--- src/rtl/uart_pkg.sv ---
// Shared UART definitions: receiver FSM states, frame width and the baud divider type.
package uart_pkg;
    typedef enum logic [2:0] {IDLE, START, DATA, STOP, WAIT_HIGH} rx_state_t;
    localparam int UART_DATA_BITS = 8;
    typedef logic [15:0] baud_div_t;
endpackage

--- src/rtl/uart_rx_buffered_if.sv ---
// Host-side bus of the buffered UART receiver: FIFO drain, status and sticky error flags.
interface uart_rx_buffered_if import uart_pkg::*; #(parameter int DEPTH = 16);
    localparam int CW = $clog2(DEPTH) + 1;

    logic                      rd_i;
    logic                      clr_err_i;
    logic [UART_DATA_BITS-1:0] dout_o;
    logic                      empty_o;
    logic                      full_o;
    logic [CW-1:0]             count_o;
    logic                      rx_busy_o;
    logic                      frame_err_o;
    logic                      overrun_o;

    modport master (
        output rd_i, clr_err_i,
        input  dout_o, empty_o, full_o, count_o, rx_busy_o, frame_err_o, overrun_o
    );
    modport slave (
        input  rd_i, clr_err_i,
        output dout_o, empty_o, full_o, count_o, rx_busy_o, frame_err_o, overrun_o
    );
endinterface

--- src/rtl/uart_rx_fifo.sv ---
// Synchronous show-ahead FIFO; the head word is registered so it is valid whenever not empty.
module uart_rx_fifo #(
    parameter int DEPTH = 16,
    parameter int WIDTH = 8
) (
    input  logic                     clk,
    input  logic                     rstn,
    input  logic                     push,
    input  logic [WIDTH-1:0]         din,
    input  logic                     pop,
    output logic [WIDTH-1:0]         dout,
    output logic                     empty,
    output logic                     full,
    output logic [$clog2(DEPTH):0]   count,
    output logic                     drop
);
    localparam int AW = $clog2(DEPTH);

    logic [WIDTH-1:0] mem [DEPTH];
    logic [AW-1:0]    wr_ptr, rd_ptr, rd_ptr_n;
    logic [AW:0]      count_n;
    logic             do_push, do_pop;

    assign empty    = (count == '0);
    assign full     = (count == (AW+1)'(DEPTH));
    assign do_pop   = pop && !empty;
    // A pop in the same cycle frees the slot a push into a full FIFO needs.
    assign do_push  = push && (!full || do_pop);
    assign drop     = push && !do_push;
    assign rd_ptr_n = do_pop ? rd_ptr + AW'(1) : rd_ptr;

    always_comb begin
        count_n = count;
        if (do_push && !do_pop)
            count_n = count + (AW+1)'(1);
        else if (!do_push && do_pop)
            count_n = count - (AW+1)'(1);
    end

    always_ff @(posedge clk) begin
        if (do_push)
            mem[wr_ptr] <= din;
    end

    always_ff @(posedge clk or negedge rstn) begin
        if (!rstn) begin
            wr_ptr <= '0;
            rd_ptr <= '0;
            count  <= '0;
            dout   <= '0;
        end else begin
            if (do_push)
                wr_ptr <= wr_ptr + AW'(1);
            rd_ptr <= rd_ptr_n;
            count  <= count_n;
            // New head may be the word being written this cycle (bypass the memory).
            if (count_n != '0)
                dout <= (do_push && (rd_ptr_n == wr_ptr)) ? din : mem[rd_ptr_n];
        end
    end
endmodule

--- src/rtl/uart_rx_buffered.sv ---
// 8N1 UART receiver with mid-bit sampling, receive FIFO and sticky framing/overrun flags.
module uart_rx_buffered import uart_pkg::*; #(
    parameter int DEPTH       = 16,
    parameter int SYNC_STAGES = 2
) (
    input  logic                clk_i,
    input  logic                rstn_i,
    input  logic                rx_i,
    input  baud_div_t           baud_div,
    input  logic                rx_en_i,
    uart_rx_buffered_if.slave   bus
);
    logic [SYNC_STAGES-1:0]    sync_q;
    logic                      rxs;
    rx_state_t                 state, state_n;
    baud_div_t                 tick_cnt, tick_n;
    logic [2:0]                bit_idx, bit_n;
    logic [UART_DATA_BITS-1:0] shreg, shreg_n;
    logic                      push, frame_set, fifo_drop;
    logic                      frame_err, overrun;

    always_ff @(posedge clk_i or negedge rstn_i) begin
        if (!rstn_i)
            sync_q <= '1;
        else
            sync_q <= {sync_q[SYNC_STAGES-2:0], rx_i};
    end
    assign rxs = sync_q[SYNC_STAGES-1];

    always_comb begin
        state_n   = state;
        tick_n    = tick_cnt + 16'd1;
        bit_n     = bit_idx;
        shreg_n   = shreg;
        push      = 1'b0;
        frame_set = 1'b0;
        case (state)
            IDLE: begin
                tick_n = '0;
                if (!rxs)
                    state_n = START;
            end
            START: begin
                if (tick_cnt == (baud_div >> 1)) begin
                    tick_n  = '0;
                    bit_n   = '0;
                    state_n = rxs ? IDLE : DATA;
                end
            end
            DATA: begin
                if (tick_cnt == baud_div) begin
                    tick_n  = '0;
                    shreg_n = {rxs, shreg[UART_DATA_BITS-1:1]};
                    if (bit_idx == 3'(UART_DATA_BITS - 1))
                        state_n = STOP;
                    else
                        bit_n = bit_idx + 3'd1;
                end
            end
            STOP: begin
                if (tick_cnt == baud_div) begin
                    tick_n = '0;
                    if (rxs) begin
                        push    = 1'b1;
                        state_n = IDLE;
                    end else begin
                        frame_set = 1'b1;
                        state_n   = WAIT_HIGH;
                    end
                end
            end
            WAIT_HIGH: begin
                tick_n = '0;
                if (rxs)
                    state_n = IDLE;
            end
            default: state_n = IDLE;
        endcase
        // Disabling abandons any frame in flight; buffered bytes and flags stay.
        if (!rx_en_i) begin
            state_n   = IDLE;
            tick_n    = '0;
            push      = 1'b0;
            frame_set = 1'b0;
        end
    end

    always_ff @(posedge clk_i or negedge rstn_i) begin
        if (!rstn_i) begin
            state     <= IDLE;
            tick_cnt  <= '0;
            bit_idx   <= '0;
            frame_err <= 1'b0;
            overrun   <= 1'b0;
        end else begin
            state    <= state_n;
            tick_cnt <= tick_n;
            bit_idx  <= bit_n;
            if (frame_set)
                frame_err <= 1'b1;
            else if (bus.clr_err_i)
                frame_err <= 1'b0;
            if (fifo_drop)
                overrun <= 1'b1;
            else if (bus.clr_err_i)
                overrun <= 1'b0;
        end
    end

    always_ff @(posedge clk_i) begin
        shreg <= shreg_n;
    end

    uart_rx_fifo #(.DEPTH(DEPTH), .WIDTH(UART_DATA_BITS)) u_fifo (
        .clk   (clk_i),
        .rstn  (rstn_i),
        .push  (push),
        .din   (shreg),
        .pop   (bus.rd_i),
        .dout  (bus.dout_o),
        .empty (bus.empty_o),
        .full  (bus.full_o),
        .count (bus.count_o),
        .drop  (fifo_drop)
    );

    assign bus.rx_busy_o   = (state != IDLE);
    assign bus.frame_err_o = frame_err;
    assign bus.overrun_o   = overrun;
endmodule

--- src/flat_wrapper.sv ---
// flat-port wrapper written by rule: the top's interface ports become plain ports
module uart_rx_buffered_flat import uart_pkg::*;
#(
    parameter int DEPTH       = 16,
    parameter int SYNC_STAGES = 2
)
  (clk_i, rstn_i, rx_i, baud_div, rx_en_i, bus_rd_i, bus_clr_err_i, bus_dout_o, bus_empty_o, bus_full_o, bus_count_o, bus_rx_busy_o, bus_frame_err_o, bus_overrun_o);
  uart_rx_buffered_if #(.DEPTH(DEPTH)) bus_i ();
  input  logic clk_i;
  input  logic rstn_i;
  input  logic rx_i;
  input  baud_div_t baud_div;
  input  logic rx_en_i;
  input wire logic [$bits(bus_i.rd_i)-1:0] bus_rd_i;
  input wire logic [$bits(bus_i.clr_err_i)-1:0] bus_clr_err_i;
  output wire logic [$bits(bus_i.dout_o)-1:0] bus_dout_o;
  output wire logic [$bits(bus_i.empty_o)-1:0] bus_empty_o;
  output wire logic [$bits(bus_i.full_o)-1:0] bus_full_o;
  output wire logic [$bits(bus_i.count_o)-1:0] bus_count_o;
  output wire logic [$bits(bus_i.rx_busy_o)-1:0] bus_rx_busy_o;
  output wire logic [$bits(bus_i.frame_err_o)-1:0] bus_frame_err_o;
  output wire logic [$bits(bus_i.overrun_o)-1:0] bus_overrun_o;
  assign bus_i.rd_i = bus_rd_i;
  assign bus_i.clr_err_i = bus_clr_err_i;
  assign bus_dout_o = bus_i.dout_o;
  assign bus_empty_o = bus_i.empty_o;
  assign bus_full_o = bus_i.full_o;
  assign bus_count_o = bus_i.count_o;
  assign bus_rx_busy_o = bus_i.rx_busy_o;
  assign bus_frame_err_o = bus_i.frame_err_o;
  assign bus_overrun_o = bus_i.overrun_o;
  uart_rx_buffered #(.DEPTH(DEPTH), .SYNC_STAGES(SYNC_STAGES)) u_core (.clk_i(clk_i), .rstn_i(rstn_i), .rx_i(rx_i), .baud_div(baud_div), .rx_en_i(rx_en_i), .bus(bus_i));
endmodule
--- config.mk ---
export PLATFORM = asap7
export DESIGN_NAME = uart_rx_buffered_flat
export DESIGN_NICKNAME = d
export VERILOG_FILES = /design/src/rtl/uart_pkg.sv /design/src/rtl/uart_rx_buffered_if.sv /design/src/rtl/uart_rx_fifo.sv /design/src/rtl/uart_rx_buffered.sv /design/src/flat_wrapper.sv
export SDC_FILE = /design/constraint.sdc
export NUM_CORES = 1
export LEC_CHECK = 0
export BUFFER_PORTS_ARGS = -buffer_cell BUFx2_ASAP7_75t_R
export CAP_MARGIN = 25
export CORE_AREA = 1.2 1.2 17.7 17.9
export CORNER = WC
export CTS_CLUSTER_DIAMETER = 8
export CTS_CLUSTER_SIZE = 40
export DETAILED_ROUTE_END_ITERATION = 8
export DIE_AREA = 0 0 18.9 19.1
export PLACE_DENSITY_LB_ADDON = 0.05
export SYNTH_ARGS = -nofsm -noshare
export SYNTH_HDL_FRONTEND = slang
export SYNTH_HIERARCHICAL = 1
export SYNTH_MINIMUM_KEEP_SIZE = 0
export SYNTH_SLANG_ARGS = --single-unit
--- constraint.sdc ---
# times in ps, capacitances in fF
create_clock -name clk_i -period 1860 [get_ports clk_i]
set_clock_uncertainty 20 [all_clocks]
set_input_delay 465 -clock clk_i [delete_from_list [all_inputs] [get_ports clk_i]]
set_output_delay 465 -clock clk_i [all_outputs]
set_load 5 [all_outputs]
## Word level (Yosys, flattened, before mapping)

Memory sizes are Yosys's and may differ from the RTL's. A register that Yosys moved wholly into a read port is not among the register bits.
Cells that the tools add are included.

| word-level totals | value |
|---|---|
| word-level logic and storage cells | 91 |
| output and inout bits | 18 |
| memories kept | 1 |
| flip-flop bits (word level) | 47 |
| memory bits (writable) | 128 |

| operators by class | value |
|---|---|
| eq/ne operators | 17 |
| mux-type cells | 34 |
| add/sub/neg operators | 6 |
| reductions and logical operators | 23 |

Memories:

| name | depth | width | read ports | clocked after memory_dff | wr ports | RTL line | source |
|---|---|---|---|---|---|---|---|
| u_core.u_fifo.mem | 16 | 8 | 1 | 1 | 1 | uart_rx_fifo.sv:19 | `logic [WIDTH-1:0] mem [DEPTH];` |

Operators by type and width:

| operator | number |
|---|---|
| 16-bit 2-to-1 mux | 3 |
| 16-bit one-hot mux with 3 select lines | 1 |
| 3-bit 2-to-1 mux | 11 |
| 16-bit by 1-bit adder with 16-bit output (second input constant) | 1 |
| 16-bit by 15-bit equality test with 1-bit output | 1 |
| 16-bit equality test | 1 |
| 3-bit by 2-bit != test with 1-bit output (second input constant) | 5 |
| 3-bit one-hot mux with 5 select lines | 1 |
| 1-bit 2-to-1 mux | 13 |
| 5-bit 2-to-1 mux | 2 |
| 4-bit by 1-bit adder with 4-bit output (second input constant) | 2 |
| 3-bit by 2-bit equality test with 1-bit output (second input constant) | 2 |
| 3-bit equality test (second input constant) | 2 |
| 3-bit one-hot mux with 2 select lines | 1 |
| 6-bit AND reduction | 1 |
| 2-bit nonzero test | 3 |
| 5-bit by 1-bit adder with 5-bit output (second input constant) | 1 |
| 5-bit equality test (second input constant) | 1 |
| 1-bit logical AND | 5 |
| 1-bit logical NOT | 5 |
| 5-bit logical NOT | 1 |
| 5-bit nonzero test | 1 |
| 5-bit by 1-bit subtractor with 5-bit output (second input constant) | 1 |
| 4-bit 2-to-1 mux | 1 |
| other kinds (12) | 14 |

## Logic depth before layout (Yosys ltp)

| logic depth | value |
|---|---|
| depth in word-level cells | 10 |
| mapped depth | 15 |
| mapped depth without buffers | 12 |

## Modules after synthesis

The synthesis kept the hierarchy.

By module, submodules not included:

| module | seq. area each (um^2) | area each (um^2) | times used | cells an instance |
|---|---|---|---|---|
| uart_rx_fifo | 45.285 | 112.660 | 1 | 852 |
| uart_rx_buffered | 12.189 | 29.685 | 1 | 202 |

## Worst setup path before layout

OpenSTA, ideal clock, no wires.

| timing | value |
|---|---|
| path type | in2reg |
| start point | in baud_div[9] |
| end point | reg u_core.u_fifo.dout[0], read port of u_core.u_fifo.mem |
| cell stages on the path | 14 |
| arrival | 1,093.3 ps |
| data required time | 1,829.4 ps |
| buffers on the path | 2 |
| path slack | 736.1 ps |
| cells stage by stage | XOR2x2 -> AND4x1 -> AND5x1 -> AND2x2 -> AND4x1 -> BUFx2 -> INVx1 -> OR5x1 -> OR3x1 -> OA21x2 -> AND5x2 -> OR3x1 -> OA211x2 -> BUFx6f |

| between the ends | value |
|---|---|
| cells in the longest elaborated chain, start to end | 10 |

Ends and longest elaborated chain:

| item | RTL line | source |
|---|---|---|
| start: declaration | flat_wrapper.sv:12 | `input baud_div_t baud_div;` |
| 16-bit equality test (*) | uart_rx_buffered.sv:61 | `if (tick_cnt == baud_div) begin` |
| 1-bit 2-to-1 mux (*) | uart_rx_buffered.sv:61 |  |
| 1-bit 2-to-1 mux (*) | uart_rx_buffered.sv:37 | `case (state)` |
| 1-bit 2-to-1 mux (*) | uart_rx_buffered.sv:80 | `if (!rx_en_i) begin` |
| named net u_core.push | uart_rx_buffered.sv:19 | `logic push, frame_set, fifo_drop;` |
| 1-bit logical AND (*) | uart_rx_fifo.sv:28 | `assign do_push = push && (!full \|\| do_pop);` |
| 1-bit logical NOT | uart_rx_fifo.sv:36 | `else if (!do_push && do_pop)` |
| 1-bit logical AND | uart_rx_fifo.sv:36 |  |
| 5-bit 2-to-1 mux | uart_rx_fifo.sv:36 |  |
| 5-bit 2-to-1 mux (*) | uart_rx_fifo.sv:34 | `if (do_push && !do_pop)` |
| 5-bit nonzero test (*) | uart_rx_fifo.sv:57 | `if (count_n != '0)` |
| end: declaration | uart_rx_fifo.sv:11 | `output logic [WIDTH-1:0] dout,` |

The timed path passes the listed nets; every way through them passes the cells marked *.
A chain may end at the register's enable or synchronous reset.

## Final worst setup path

| timing | value |
|---|---|
| start point | in baud_div[1] |
| end point | reg u_core.u_fifo.dout[0], read port of u_core.u_fifo.mem |

Same word-level chain as after synthesis.

==> results by group <==
Placed design
  • Post-placement cell area: 145 um2
  • Placed insts: 1186
  • Final HPWL DP: a little over 2000 um
  • PortBufs: 39
  • Placer Congestion: 0.576

Cells and area
  • Final std cells w/o fill: about 1200
  • Fill cells: 1453
  • Multi-input gate area: 74.1 um2
  • Final nets: 1105
  • Final core utilization: 0.561
  • Cell area after layout: 152 um2
  • Storage element area: approximately 57 um2
  • Synthesis-to-layout area growth: 6.56%
  • Fraction of layout cells with a size suffix above 1: 0.359
  • Antenna cells: 0

Die
  • Io pins: 40
  • Core Area: roughly 270 um2
  • Die Span X: 18.9 um
  • Rows: 61
  • DIE AREA: ~360 um2
  • Die span in y: 19.1 um
  • Starting Density: 0.526

Synth
  • Mapped Area: 142 um2
  • Dominant synthesized flop cell: DFFHQNx1
  • Most common cell in the netlist: NAND2x1
  • Post-synthesis sequential area ratio: 0.404
  • #FFs+latches synth: approximately 180
  • Post-synth top area share: 0.279
  • Top cell type by total area after synthesis: DFFHQNx1
  • Distinct cells, synth: between 40 and 50
  • Synth top area cells: DFFHQNx1 28%, DFFASRHQNx1 13%, OA21x2 11%
  • Post-synth top cells: 158 x NAND2x1, 149 x OA21x2, 136 x DFFHQNx1, 95 x INVx1, 67 x BUFx2
  • Synth warn: 34
  • Asr flop ratio synth: 0.257
  • Gate Count Post-Synth: about 1100
  • Avg Cell Area, Syn: 0.135 um2

CTS
  • Worst skew pair latency: 127 ps
  • Post-CTS Resized: 0
  • Clock sink count: 183
  • Hold_buf cts: 0
  • Clk slew on worst S/H paths: 30 ps
  • Clk root buf: BUFx4
  • H-tree depth: 4
  • CTS tree: done
  • Bufs on Longest Clock Path: 2
  • CTS Buf Count: 17
  • Postcts setup bufs: 0

Routing
  • Pre-antenna DRT Iters: 4
  • DR WL/cell: 2.47 um
  • WL M2: between 1000 and 1500 um
  • Total vias in the final route: 9609
  • Post-route ant nets: 0
  • Detail-routed via count per cell: 7.89
  • Drt initial violations: around 250
  • M4 WL: approximately 220 um
  • M3 Wirelength: about 1400 um
  • DRC violation count after routing: 0
  • Drt total wl: 3010 um

Timing
  • Max Slew Vio Count: 0
  • Unrepaired setup endpoints after global routing: false
  • Number of setup violations in the final report: 0
  • Final TNS setup: 0 ps
  • Worst Max-Slew Pin Slew: 239 ps
  • Hold Violations, Final: 0
  • Relative slew slack: 0.252
  • Period utilization: 0.590
  • Final min period: 1097 ps
  • Fmax: 912 MHz

Power and ir drop
  • PnR Total Power: 302 uW
  • Pwr/cell area: 1990 nW/um2
  • Flop pwr share: 0.336
  • P_leak: between 1.5 and 2 uW
  • Clk pwr share: 0.265
  • Sw Share: 0.364
  • Cell internal pwr: 190 uW
  • Peak supply drop: 0.000854 V
  • Logic pwr share: 0.399
  • Sw Pwr: 110 uW

Global routing
  • Pin count of the biggest net entering global routing: 32
  • GRT overflow: 0
  • GR peak layer: M2
  • Total track usage: 0.0992
  • First-pass GRT wire length: about 4600 um
  • GRT M2 Usage: 0.264
  • M4 GRT Util: 0.0158
  • Number of global-route vias before repair: slightly above 8000
  • M3 usage: 0.185

Critical path
  • CP Data Required Time: 1926 ps
  • Crit path DAT: 1163 ps
  • WS Path Type: input port to register
  • Crit path max fanout: 16
  • Reg2Reg Depth: 12
  • Startpoint types: input port
  • Worst setup EP type: register

Job
  • Max Cap Viol: 0

Run status
  • Status: finished clean

Hold path
  • HP Class: register to register
  • Hold depth: 1
[power by group through the flow]
stage	registers [uW]	logic [uW]	clock network, uW
floorplan	101	106	0
global placement	105	119	0
detailed placement	104	120	0
CTS	102	120	80.8
global route	102	125	83.4
finish	102	121	80.0
[routing by layer]
metal	part of all wire	vias to the layer above
M6	0	0
M1	-	3618
M4	0.074	45
M3	0.46	534
M7	0	-
M5	0.016	0
M2	0.45	5412
[through the flow]
step                      hold slack [ps]  setup WS (ps)
final                                47.9            763
after global routing                 50.2            753
after detailed placement             49.7            647
after CTS                            47.9            773
after global placement               47.3            659
after floorplan                      47.2            736
[worst paths after layout]
kind / startpoint / end / slack [ps]
min: u_core/sync_q[0] / u_core/sync_q[1] / 48
max in group asynchronous: rstn_i / u_core/sync_q[1] / 1247
max reg2reg: u_core/tick_cnt[1] / u_core/u_fifo/dout[0] / 985
min reg2reg: u_core/sync_q[0] / u_core/sync_q[1] / 48
min in group asynchronous: rstn_i / u_core/tick_cnt[6] / 344
max: baud_div[1] / u_core/u_fifo/dout[0] / 763
[critical path, stage by stage]
cell and delay [ps]:
BUFx2 28, XOR2x2 51, AND4x1 46, AND5x1 62
AND2x2 36, AND4x1 87, INVx1 44, OR5x1 80
OA21x2 34, XNOR2x1 24, AND5x2 105, OR2x2 55
OA211x2 37
[layout by cell type, fill, tap and decap left out, types with 2 or more instances in the layout]
cell,n
NAND2x1,158
OA21x2,149
DFFHQNx1,136
INVx1,96
DFFASRHQNx1,47
TIEHIx1,47
BUFx2,45
OR2x2,44
OR3x1,38
OA211x2,30
AND3x1,27
AO221x1,25
XNOR2x2,23
OR4x1,23
XOR2x2,23
AO21x1,19
AND2x2,18
BUFx10,17
OA22x2,17
OAI22x1,16
AND4x1,13
NOR2x1,12
OR5x1,8
AOI21x1,8
AND5x1,6
OAI21x1,6
AO211x2,5
CKINVDCx8,4
INVx5,3
AO32x1,3
AOI221x1,3
AND3x2,2
NAND3x1,2
AO22x1,2
AOI211x1,2
INVx3,2
XNOR2x1,2
NOR3x1,2
[flip-flops by register name, indices dropped and copies added, names as in the netlist]
name                    cells
u_core/tick_cnt            16
u_core/u_fifo/dout          8
u_core/bus.overrun_o        1
u_core/bus.frame_err_o      1
u_core/u_fifo/count         5
u_core/u_fifo/mem         128
u_core/u_fifo/rd_ptr        4
u_core/state                3
u_core/sync_q               2
u_core/bit_idx              3
u_core/u_fifo/wr_ptr        4
u_core/shreg                8
[final cells by class]
cell class / instances / area share
Tap cell: 122 / 0.0235
Tie cell: 47 / 0.0136
Timing Repair Buffer: 45 / 0.0216
Clock buffer: 20 / 0.0272
Clock inverter: 12 / 0.0183
Multi-Input combinational cell: 691 / 0.488
Inverter: 98 / 0.0287
Sequential cell: 183 / 0.379
[logic make-up after synthesis]
kind of cell,synth area share
AOI/OAI and AO/OA,0.237
buffers and inverters,0.0754
and+or+nand+nor,0.229
other,0.000615
xor gates and xnor gates,0.0543
DFF,0.404
Note: power is estimated with default switching activity, not from simulation.
